File: src/rtl/cla_pkg.sv
`default_nettype none
// ============================================================================
//  Module      : cla_pkg
//  Description : Shared constants and the pipeline stage record used by the
//                16-bit, 4-stage carry-lookahead pipelined adder.
//  Contents    : NIB_W   - bits added per stage
//                NUM_STG - number of pipeline stages
//                DATA_W  - operand / sum width
//                stage_t - one pipeline slot
//  Revision    : 1.0 - initial release
// ============================================================================
package cla_pkg;

  localparam int NIB_W    = 4;
  localparam int NUM_STG  = 4;
  localparam int DATA_W   = NIB_W * NUM_STG;
  localparam int LAST_STG = NUM_STG - 1;

  // One slot of the pipe. Entering stage k, nibbles 0..k-1 of psum are
  // complete and rem_a/rem_b have been shifted so that the nibble stage k
  // must add sits in bits [NIB_W-1:0]. An invalid slot is kept all-zero.
  typedef struct packed {
    logic              valid;
    logic [DATA_W-1:0] psum;
    logic              carry;
    logic [DATA_W-1:0] rem_a;
    logic [DATA_W-1:0] rem_b;
  } stage_t;

endpackage
`default_nettype wire

File: src/rtl/cla_slice4.sv
`default_nettype none
// ============================================================================
//  Module      : cla_slice4
//  Description : Combinational 4-bit carry-lookahead adder slice. All carries
//                are written as fully expanded sum-of-products of generate and
//                propagate terms, so nothing ripples inside the nibble.
//  Ports       : a, b  - nibble operands
//                ci    - carry into bit 0
//                s     - nibble sum
//                co    - carry out of bit 3
//                c3    - carry into bit 3 (used for signed overflow)
//  Revision    : 1.0 - initial release
// ============================================================================
module cla_slice4
  import cla_pkg::*;
(
  input  logic [NIB_W-1:0] a,
  input  logic [NIB_W-1:0] b,
  input  logic             ci,
  output logic [NIB_W-1:0] s,
  output logic             co,
  output logic             c3
);

  logic [NIB_W-1:0] g;
  logic [NIB_W-1:0] p;
  logic             c1;
  logic             c2;

  assign g = a & b;
  assign p = a | b;

  assign c1 = g[0] | (p[0] & ci);
  assign c2 = g[1] | (p[1] & g[0]) | (p[1] & p[0] & ci);
  assign c3 = g[2] | (p[2] & g[1]) | (p[2] & p[1] & g[0])
            | (p[2] & p[1] & p[0] & ci);
  assign co = g[3] | (p[3] & g[2]) | (p[3] & p[2] & g[1])
            | (p[3] & p[2] & p[1] & g[0]) | (p[3] & p[2] & p[1] & p[0] & ci);

  // With p = a|b the sum bit is still a^b^c; p is only used for carries.
  assign s = a ^ b ^ {c3, c2, c1, ci};

endmodule
`default_nettype wire

File: src/rtl/cla_pipe_adder16.sv
`default_nettype none
// ============================================================================
//  Module      : cla_pipe_adder16
//  Description : 16-bit adder split into four 4-bit carry-lookahead stages
//                with valid/ready flow control. Stage registers S0..S3 hold
//                the operand skew; a final output register presents the
//                result, giving acceptance-to-output latency of four edges.
//  Ports       : clk, rst            - clock, synchronous active-high reset
//                in_valid, in_ready  - operand handshake
//                a, b, cin           - operands and carry in
//                out_valid, out_ready- result handshake
//                sum, cout, ovf      - result, carry out, signed overflow
//  Revision    : 1.0 - initial release
// ============================================================================
module cla_pipe_adder16
  import cla_pkg::*;
(
  input  logic              clk,
  input  logic              rst,
  input  logic              in_valid,
  output logic              in_ready,
  input  logic [DATA_W-1:0] a,
  input  logic [DATA_W-1:0] b,
  input  logic              cin,
  output logic              out_valid,
  input  logic              out_ready,
  output logic [DATA_W-1:0] sum,
  output logic              cout,
  output logic              ovf
);

  stage_t            r_stg [NUM_STG];
  stage_t            w_stg_in;
  stage_t            w_slice_out [NUM_STG];
  logic [NIB_W-1:0]  w_slice_s [NUM_STG];
  logic              w_slice_co [NUM_STG];
  logic              w_slice_c3 [NUM_STG];
  logic              w_adv;

  logic              r_out_valid;
  logic [DATA_W-1:0] r_sum;
  logic              r_cout;
  logic              r_ovf;

  // Whole pipe moves as one: it may shift whenever the output slot is empty
  // or is being consumed this cycle.
  assign w_adv    = !r_out_valid || out_ready;
  assign in_ready = w_adv;

  // Stage k always adds the low nibble of its shifted remainder.
  for (genvar k = 0; k < NUM_STG; k++) begin : g_stage
    cla_slice4 u_slice (
      .a  (r_stg[k].rem_a[NIB_W-1:0]),
      .b  (r_stg[k].rem_b[NIB_W-1:0]),
      .ci (r_stg[k].carry),
      .s  (w_slice_s[k]),
      .co (w_slice_co[k]),
      .c3 (w_slice_c3[k])
    );
  end

  always_comb begin
    w_stg_in = '0;
    if (in_valid) begin
      w_stg_in.valid = 1'b1;
      w_stg_in.carry = cin;
      w_stg_in.rem_a = a;
      w_stg_in.rem_b = b;
    end

    for (int k = 0; k < NUM_STG; k++) begin
      w_slice_out[k] = '0;
      if (r_stg[k].valid) begin
        w_slice_out[k].valid                     = 1'b1;
        w_slice_out[k].psum                      = r_stg[k].psum;
        w_slice_out[k].psum[k*NIB_W +: NIB_W]    = w_slice_s[k];
        w_slice_out[k].carry                     = w_slice_co[k];
        w_slice_out[k].rem_a                     = r_stg[k].rem_a >> NIB_W;
        w_slice_out[k].rem_b                     = r_stg[k].rem_b >> NIB_W;
      end
    end
  end

  always_ff @(posedge clk) begin
    if (rst) begin
      for (int k = 0; k < NUM_STG; k++) begin
        r_stg[k] <= '0;
      end
      r_out_valid <= 1'b0;
      r_sum       <= '0;
      r_cout      <= 1'b0;
      r_ovf       <= 1'b0;
    end else if (w_adv) begin
      r_stg[0] <= w_stg_in;
      for (int k = 1; k < NUM_STG; k++) begin
        r_stg[k] <= w_slice_out[k-1];
      end
      r_out_valid <= w_slice_out[LAST_STG].valid;
      r_sum       <= w_slice_out[LAST_STG].psum;
      r_cout      <= w_slice_out[LAST_STG].carry;
      // Overflow is carry into bit 15 XOR carry out of bit 15, both of which
      // come from the top slice; gated so an empty slot reads as zero.
      r_ovf       <= w_slice_out[LAST_STG].valid
                   & (w_slice_c3[LAST_STG] ^ w_slice_co[LAST_STG]);
    end
  end

  assign out_valid = r_out_valid;
  assign sum       = r_sum;
  assign cout      = r_cout;
  assign ovf       = r_ovf;

endmodule
`default_nettype wire

File: config.mk
export PLATFORM = ihp-sg13g2
export DESIGN_NAME = cla_pipe_adder16
export DESIGN_NICKNAME = d
export VERILOG_FILES = /design/src/rtl/cla_pkg.sv /design/src/rtl/cla_slice4.sv /design/src/rtl/cla_pipe_adder16.sv
export SDC_FILE = /design/constraint.sdc
export NUM_CORES = 1
export LEC_CHECK = 0
export ABC_AREA = 1
export ABC_CLOCK_PERIOD_IN_PS = 1050
export BUFFER_PORTS_ARGS = -buffer_cell sg13g2_buf_4
export CORE_ASPECT_RATIO = 0.9
export CORE_MARGIN = 22
export CORE_UTILIZATION = 49
export DETAILED_ROUTE_END_ITERATION = 8
export PLACE_DENSITY = 0.83
export SLEW_MARGIN = 20
export SYNTH_ARGS = -nofsm -noshare
export SYNTH_HDL_FRONTEND = slang
export SYNTH_HIERARCHICAL = 1
export SYNTH_SLANG_ARGS = --single-unit
File: constraint.sdc
create_clock -name clk -period 1.05 [get_ports clk]
set_clock_uncertainty 0.2 [all_clocks]
set_input_delay 0.0525 -clock clk [delete_from_list [all_inputs] [get_ports clk]]
set_output_delay 0.0525 -clock clk [all_outputs]
set_load 0.01 [all_outputs]
==> results.md, run 1 <==
- Status: complete, but fails checks
- Violations in the final reports: max-fanout violations, negative setup slack
- Max-fanout violation count: 1
- Clock tree buffer depth: 3
- Die height: 188 µm
- DRT Pass-1 Iters: 4
- Core footprint: 0.0230 mm²
- Routed vias: 5680
- Final worst-path cycle share: 1.15
- Metal2 wire length: 15.4 mm
- Fillers: 812
- Slowest cell on the critical path: dfrbpq_2
- Post-Route Setup TNS: -14.64 ns
- Vias in the first global route: 5744
- Worst min-delay path class: in2reg
- Root buffer cell: buf_8
- CP Data Required Time: 1.10 ns
- Buf+Inv Stages, Crit Path: 5
- Number of antenna violations at the first check in global routing: 0
- First-pass GRT wire length: 37.9 mm
- WHS: 0.0456 ns
- Grt ovf: 0
- Post-detailed-placement half-perimeter wirelength: 14.4 mm
- Commonest non-fill, non-tap cells in the layout: 197 x nand2_2, 131 x tiehi, 128 x nand3_1, 121 x dfrbpq_1, 103 x nand2_1
- H-tree Lvls: 5
- DR WL Metal4: 908 µm
- Setup crit start kind: flop
- Yosys warns: 7
- Seq. cell area: 0.00644 mm²
- CTS Buf Count: 49
- Die area: 0.0385 mm²
- # Taps: 0
- Area Overhead vs Synth: 58.7%
- Slew margin rel.: 0.926
- Metal3 WL post-DR: 9.21 mm
- Max incr delay on CP: 0.19 ns
- Crit-path max FO: 8
- Clock sinks: 131
- FP Rows: 38
- Routability cong.: 0.525
- Final WL: 25.5 mm
- DR vias/cell: 5.27
- Final worst slack: -0.161 ns
- Critical Path End Type: flop
- F_max: 826 MHz
- Top delay family on crit path: buffers and inverters
- Leak: 528 nW
- Post-Layout Inst Area: 0.0180 mm²
- Setup repair after global routing missed its margin: yes
- Crit path kind: reg2reg
- Die width: 204 µm
- Final ANT Viol Nets: 0
- Placement Cell Area: 0.0138 mm²
- N_diodes: 0
- WL/cell: 23.7 µm
- Max-cap viol count: 0
- Mean Syn Cell Area: 16.1 µm²
- Cell Pwr Density: 769 mW/mm²
- DRC Markers: 0
- Post-route minimum period: 1.21 ns
- CTS tree: built
- Hold Fails Final Rpt: 0
- CP Cell Sequence: inv_2, nor2_2, nor2_2, buf_2, buf_16, buf_16, buf_16, nand3_1, nand2_2
- Critical path arrival: 1.26 ns
- Area of the mapped netlist: 0.0114 mm²
- 1st-iter DRT viols: 364
- Most frequent cell on the critical path: buf_16
- Top-Level Pins: 57
- Worst skew pair latency: 0.37 ns
- Area of the multi-input gates: 0.00471 mm²
- Share of cells above drive strength 1: 0.363
- Initial core utilization: 0.493
- Max-slew violation count: 0
- Clock Pin Slew Worst Setup and Hold Paths: 0.02 ns
- Commonest non-fill, non-tap cell in the layout: nand2_2
- Largest net degree at the start of global routing: 17
- Final Setup Violations: 132
- Port Buf Inserts: 56
- Total GRT Usage: 0.0842
- # nets final: 1113
- Cells after synthesis: 704
- Actual slew at the worst max-slew pin: 0.185 ns
- VDD IR max: 14.3 mV
-- cell type report --
class                      instances  share of cell area
timing repair buffer             230               0.232
multi-input combinational        495               0.262
clock buffer                      49              0.0835
clock inverter                     3            0.000906
tie                              131              0.0528
sequential                       131               0.357
inverter                          38              0.0119
-- metrics by stage --
| stage | utilization | total power, W | setup WS (ns) | std cells |
|---|---|---|---|---|
| final | 0.782 | 0.0139 | -0.161 | 1077 |
| after global routing | 0.782 | 0.0142 | -0.238 | 1077 |
| after CTS | 0.747 | 0.0138 | -0.108 | 1068 |
| after detailed placement | 0.601 | 0.00731 | -0.0990 | 960 |
| after global placement | 0.601 | 0.00730 | -0.0713 | 960 |
| after floorplan | - | 0.00711 | -0.0407 | 834 |
-- what timing repair did --
item	CTS	global route
setup buffers	22	13
endpoints found under the hold margin	115	0
pin swaps	45	24
resized for setup	161	103
hold buffers	36	0
endpoints found under the setup margin	122	132
-- worst register-to-register path, delay by kind of cell (launching register included) --
| family | cells | stage delay (ns) |
|---|---|---|
| buffers and inverters | 5 | 0.41 |
| AND/OR/NAND/NOR | 4 | 0.29 |
| flip-flops | 1 | 0.19 |
-- sequential cells by signal, indices dropped and copies added (netlist names) --
signal	flops
out_valid	1
r_stg	112
sum	16
ovf	1
cout	1
-- report_power, final --
part | internal (W) | switching (W)
logic | 0.000341 | 0.000265
clock network | 0.00451 | 0.00185
registers | 0.00685 | 0.0000367
total | 0.0117 | 0.00215
-- worst paths after layout --
check             from             to  slack [ns]  cells past startpoint
min reg2reg     sum[5]         sum[5]        0.09                      2
min               b[9]    r_stg[0][9]        0.05                      4
max reg2reg  out_valid  r_stg[0][169]       -0.16                      9
max          out_valid  r_stg[0][169]       -0.16                      9
-- per-layer routing --
metal / part of all wire / up-vias / global-route usage
Metal5: 0.0027 / - / 0
Metal4: 0.036 / 4 / 0.00263
Metal3: 0.36 / 146 / 0.118
Metal2: 0.60 / 2552 / 0.229
Metal1: - / 2978 / -
(Power assumes the default switching activity.)
==> run 2: changes to the inputs <==
Settings changed: PLACE_DENSITY 0.83 to 0.73.
==> run 2 against run 1 <==
Against the previous run:
- the flow still finishes with violations (max-fanout violations, negative setup slack)
- clock power barely moved
- via count fell by 3.5%
- routed wire length fell by 7.9%
- highest routed layer is now Metal4
- core utilization rose by 0.71 points
- critical path depth did not move
- global-route usage fell by 0.52 points
- combinational power rose by 11%
- maximum frequency rose by 3.2%
==> results.md, run 2 (synthesis results as in run 1) <==
- Clock sinks: 131
- Post-Layout Inst Area: 0.0182 mm²
- Placement Cell Area: 0.0140 mm²
- Final WL: 23.5 mm
- Violations in the final reports: max-fanout violations, negative setup slack
- Worst reg2reg path depth: 9
- Die height: 188 µm
- Max-fanout violation count: 1
- Combinational Power Share: 0.048
- CP Data Required Time: 1.10 ns
- Critical Path End Type: flop
- Share of cells above drive strength 1: 0.333
- Actual slew at the worst max-slew pin: 0.176 ns
- Final Setup Violations: 114
- Clk pwr share: 0.456
- Routed vias: 5479
- Top-Level Pins: 57
- WL/cell: 21.6 µm
- F_max: 852 MHz
- DR vias/cell: 5.02
- Crit path kind: reg2reg
- Switching portion of total power: 0.154
- Post-route minimum period: 1.17 ns
- Post-detailed-placement half-perimeter wirelength: 13.7 mm
- Root buffer cell: buf_8
- Clock tree buffer depth: 3
- Power Internal: 0.0118 W
- Final ANT Viol Nets: 0
- Post-Route Setup TNS: -3.14 ns
- Number of antenna violations at the first check in global routing: 0
- Worst Hold Depth: 4
- Vias in the first global route: 5748
- Final worst slack: -0.123 ns
- Slew margin rel.: 0.930
- Setup repair after global routing missed its margin: yes
- Hold Fails Final Rpt: 0
- Initial core utilization: 0.493
- Clock Pin Slew Worst Setup and Hold Paths: 0.02 ns
- # Taps: 0
- Max-slew violation count: 0
- Status: complete, but fails checks
- Commonest non-fill, non-tap cell in the layout: nand2_2
- Leak: 519 nW
- # nets final: 1127
- VDD IR max: 12.3 mV
- First-pass GRT wire length: 35.6 mm
- Die area: 0.0385 mm²
- N_diodes: 0
- Final worst-path cycle share: 1.12
- Reg-to-reg endpoint: ovf
- DRC Markers: 0
- Total GRT Usage: 0.0790
- Seq pwr share: 0.495
- Largest net degree at the start of global routing: 17
- CTS Buf Count: 49
- R2r setup slk: -0.12 ns
- Setup crit start kind: flop
- Fillers: 795
- CTS tree: built
- Critical path arrival: 1.22 ns
- Core footprint: 0.0230 mm²
- H-tree Lvls: 5
- Max FFs per register: 112
- Cell Pwr Density: 765 mW/mm²
- Routability cong.: 0.525
- Min-delay src: b[1]
- Biggest register: r_stg
- Die width: 204 µm
- Port Buf Inserts: 56
- Crit-path max FO: 3
- 1st-iter DRT viols: 219
- Worst r2r src: r_stg[0][150]
- DRT Pass-1 Iters: 6
- Worst skew pair latency: 0.37 ns
- FP Rows: 38
- Worst min-delay path class: in2reg
- Worst-case hold path end point: r_stg[0][1]
- Grt ovf: 0
- Max-cap viol count: 0
- Area Overhead vs Synth: 60.2%
- Commonest non-fill, non-tap cells in the layout: 154 x nand2_2, 146 x nand2_1, 131 x tiehi, 128 x nand3_1, 118 x dfrbpq_1
- P_sw: 0.00214 W
[run 2: worst max path at each step]
stage | endpoint | startpoint | depth (start not counted)
floorplan | ovf | r_stg[0][150] | 9
global placement | ovf | r_stg[0][150] | 9
detailed placement | ovf | r_stg[0][150] | 10
CTS | ovf | r_stg[0][150] | 9
global route | ovf | r_stg[0][150] | 9
finish | ovf | r_stg[0][150] | 9
[run 2: metrics by stage]
| step | std cells | setup WS [ns] | utilization | hold WS, ns | total power [W] |
|---|---|---|---|---|---|
| after detailed placement | 978 | -0.117 | 0.610 | 0.0232 | 0.00730 |
| after floorplan | 834 | -0.0407 | - | -0.0466 | 0.00711 |
| final | 1091 | -0.123 | 0.790 | 0.0357 | 0.0139 |
| after CTS | 1078 | -0.103 | 0.758 | -0.284 | 0.0138 |
| after global routing | 1091 | -0.158 | 0.790 | 0.0227 | 0.0143 |
| after global placement | 978 | -0.0721 | 0.610 | 0.0229 | 0.00730 |
[run 2: final cells by class]
class | count | area [µm²] | share of cell area
multi-input cells | 495 | 4560 | 0.251
flip-flops and latches | 131 | 6440 | 0.354
repair buffers | 244 | 4490 | 0.247
clock buffers | 49 | 1500 | 0.0827
tie cells | 131 | 951 | 0.0523
clock inverters | 3 | 16.3 | 0.000898
inverters | 38 | 214 | 0.0118
[run 2: metal layers]
layer | global-route usage | vias up | wire [µm]
Metal1 | - | 3004 | -
Metal2 | 0.203 | 2383 | 13700
Metal3 | 0.120 | 92 | 9210
Metal4 | 0.00195 | 0 | 574
Metal5 | 0 | - | 0
[run 2: repair_timing]
| action | CTS | global route |
|---|---|---|
| endpoints found under the hold margin | 120 | 50 |
| setup buffers | 16 | 13 |
| pin swaps | 54 | 59 |
| setup endpoints to repair | 82 | 130 |
| hold buffers | 34 | 2 |
| gates resized for setup | 150 | 81 |
[run 2: worst max-delay path, stage by stage, from the launching register on]
cell and delay, ns:
dfrbpq_2 0.19, nand2b_2 0.09, nand3_1 0.11, nand3_1 0.09, nand3_1 0.10, nand2_2 0.06
nor2_2 0.04, nor2b_1 0.05, nand2_1 0.05, a21oi_1 0.06
[run 2: power by group through the flow]
stage | Combinational [W] | Clock (W) | Sequential (W)
6_report | 0.000675 | 0.00635 | 0.00689
5_1_grt | 0.000721 | 0.00666 | 0.00689
4_1_cts | 0.000567 | 0.00638 | 0.00689
3_5_place_dp | 0.000373 | 0 | 0.00693
3_3_place_gp | 0.000368 | 0 | 0.00693
2_1_floorplan | 0.000186 | 0 | 0.00692
==> run 3: changes to the inputs <==
Settings changed: GPL_ROUTABILITY_DRIVEN from default to 0, SYNTH_HIERARCHICAL 1 to default.
==> run 3 against run 2 <==
Against the previous run:
- the run ends with negative hold slack, max-fanout violations, negative setup slack unresolved
- maximum frequency down 4.8%
- global-route usage down 0.45 points
- count of clock-buffer cells in the layout up 1
- combinational power down 30%
- sequential share of layout area up 4.3 points
- area after synthesis down 8.1%
- total power down 1.7%
- core utilization down 1.6 points
- critical path depth down 1
- cell count down 11%
- hold slack worse by 0.20 ns
- first-iteration DRC count up 2.3%
- largest cell class unchanged
==> results.md, run 3 <==
- Post-detailed-placement half-perimeter wirelength: 12.8 mm
- Initial core utilization: 0.499
- CTS Hold Bufs: 35
- Slew margin rel.: 0.931
- Mean Syn Cell Area: 16.3 µm²
- Clock tree buffer depth: 3
- Final core occ: 0.774
- Routed vias: 4855
- Fillers: 772
- Crit path kind: reg2reg
- DRT Pass-1 Iters: 4
- # Taps: 0
- H-tree Lvls: 5
- Cells after synthesis: 641
- Root buffer cell: buf_8
- Final WL: 19.8 mm
- Die height: 182 µm
- Largest net degree at the start of global routing: 17
- VDD IR max: 12.7 mV
- Clock sinks: 131
- Worst min-delay path class: in2reg
- Max-cap viol count: 0
- CTS Buf Count: 49
- Metal3 Usage GRT: 0.111
- Number of antenna violations at the first check in global routing: 0
- Synth unique cells: 20
- Leak: 467 nW
- CTS tree: built
- Critical path arrival: 1.26 ns
- Violations in the final reports: negative hold slack, max-fanout violations, negative setup slack
- First-pass GRT wire length: 31.5 mm
- Top cell type's share of synthesized area: 0.615
- Yosys warns: 1
- # nets final: 1011
- Actual slew at the worst max-slew pin: 0.174 ns
- Final ANT Viol Nets: 0
- Final worst slack: -0.182 ns
- N_diodes: 0
- CP Data Required Time: 1.07 ns
- Die width: 198 µm
- Area contributors post-synth: dfrbpq_1 61%, nand2_1 12%, o21ai_1 9.9%, inv_1 5.4%, nand3_1 2.8%
- Worst skew pair latency: 0.37 ns
- Grt ovf: 0
- Critical Path End Type: flop
- Post-place setup slack: -0.137 ns
- WHS: -0.167 ns
- Max-slew violation count: 0
- Max FFs per register: 112
- Commonest cells post-synth: 175 x nand2_1, 131 x dfrbpq_1, 114 x o21ai_1, 103 x inv_1, 32 x nand3_1
- #FFs+latches synth: 131
- Post-route minimum period: 1.23 ns
- Top_reg_cell synth: dfrbpq_1
- Largest area contributor in the netlist: dfrbpq_1
- Final Setup Violations: 131
- 1st-iter DRT viols: 224
- DR vias/cell: 4.97
- Commonest non-fill, non-tap cell in the layout: tiehi
- Port Buf Inserts: 56
- F_max: 812 MHz
- WL/cell: 20.3 µm
- Most frequent cell after synthesis: nand2_1
- Area Overhead vs Synth: 54.9%
- Total GRT Usage: 0.0746
- Max-fanout violation count: 1
- Setup repair after global routing missed its margin: yes
- Die area: 0.0361 mm²
- Final worst-path cycle share: 1.17
- FP Rows: 36
- Vias in the first global route: 4982
- Clock Pin Slew Worst Setup and Hold Paths: 0.02 ns
- Area of the mapped netlist: 0.0104 mm²
- Global routing Metal2 resource utilization: 0.196
- Top-Level Pins: 57
- Core footprint: 0.0209 mm²
- Biggest register: r_stg
- Metal4 track demand over resource: 0.000985
- Share of cells above drive strength 1: 0.258
- Status: complete, but fails checks
- Sequential area share after synthesis: 0.615
- DRC Markers: 0
- Commonest non-fill, non-tap cells in the layout: 131 x tiehi, 128 x dfrbpq_1, 114 x o21ai_1, 106 x inv_1, 103 x nand2_1
- Crit-path max FO: 7
- Top Usage Layer GRT: Metal2
- Hold Fails Final Rpt: 8
- Setup crit start kind: flop
- Cell Pwr Density: 846 mW/mm²
[run 3: worst paths after layout]
| path | start | endpoint | slack, ns | cells past startpoint |
|---|---|---|---|---|
| max | out_valid | r_stg[1][16] | -0.18 | 8 |
| max reg2reg | out_valid | r_stg[1][16] | -0.18 | 8 |
| min | out_ready | out_valid | -0.17 | 5 |
| min reg2reg | r_stg[2][21] | r_stg[3][17] | 0.08 | 2 |
[run 3: layer usage]
layer / share of wire / routed length [µm]
Metal4: 0.029 / 574
Metal3: 0.40 / 7960
Metal2: 0.57 / 11300
Metal5: 0 / 0
[run 3: logic make-up after synthesis]
logic type,share of synthesized area
compound gates,0.116
xor+xnor,0.00835
buf+inv,0.0862
flops,0.615
other cells,0.000695
simple gates,0.174
[run 3: worst max-delay path, stage by stage, from the launching register on]
cell	delay, ns
dfrbpq_2	0.18
nor2b_2	0.15
inv_2	0.07
nor2_2	0.08
buf_8	0.12
inv_16	0.05
buf_16	0.08
buf_8	0.07
o21ai_1	0.10
[run 3: power by group]
| part | switching [W] | internal [W] | total (W) |
|---|---|---|---|
| Sequential | 0.0000300 | 0.00685 | 0.00688 |
| Combinational | 0.000206 | 0.000268 | 0.000474 |
| Clock | 0.00180 | 0.00453 | 0.00633 |
| Total | 0.00204 | 0.0116 | 0.0137 |
[run 3: area by class of cell]
type                            instances  area (µm²)  share of cell area
Sequential cell                       131        6420               0.397
Multi-Input combinational cell        375        3380               0.209
Timing Repair Buffer                  178        3250               0.201
Clock buffer                           50        1510              0.0935
Tie cell                              131         951              0.0588
Inverter                              108         642              0.0397
Clock inverter                          3        16.3             0.00101
[run 3: through the flow]
stage	TNS, ns	instance area, µm²	instances	total power (W)
4_1_cts	-11.29	15800	971	0.0137
2_1_floorplan	-5.20	11600	771	0.00708
5_1_grt	-20.60	16200	976	0.0140
3_3_place_gp	-8.22	12900	869	0.00720
6_report	-15.00	16200	976	0.0137
3_5_place_dp	-10.94	12900	869	0.00721
[run 3: repair_timing]
action / 4_1_cts / 5_1_grt
pin swaps: 14 / 15
hold endpoints to repair: 131 / 15
setup endpoints to repair: 130 / 131
setup buffers: 15 / 10
resized for setup: 96 / 49
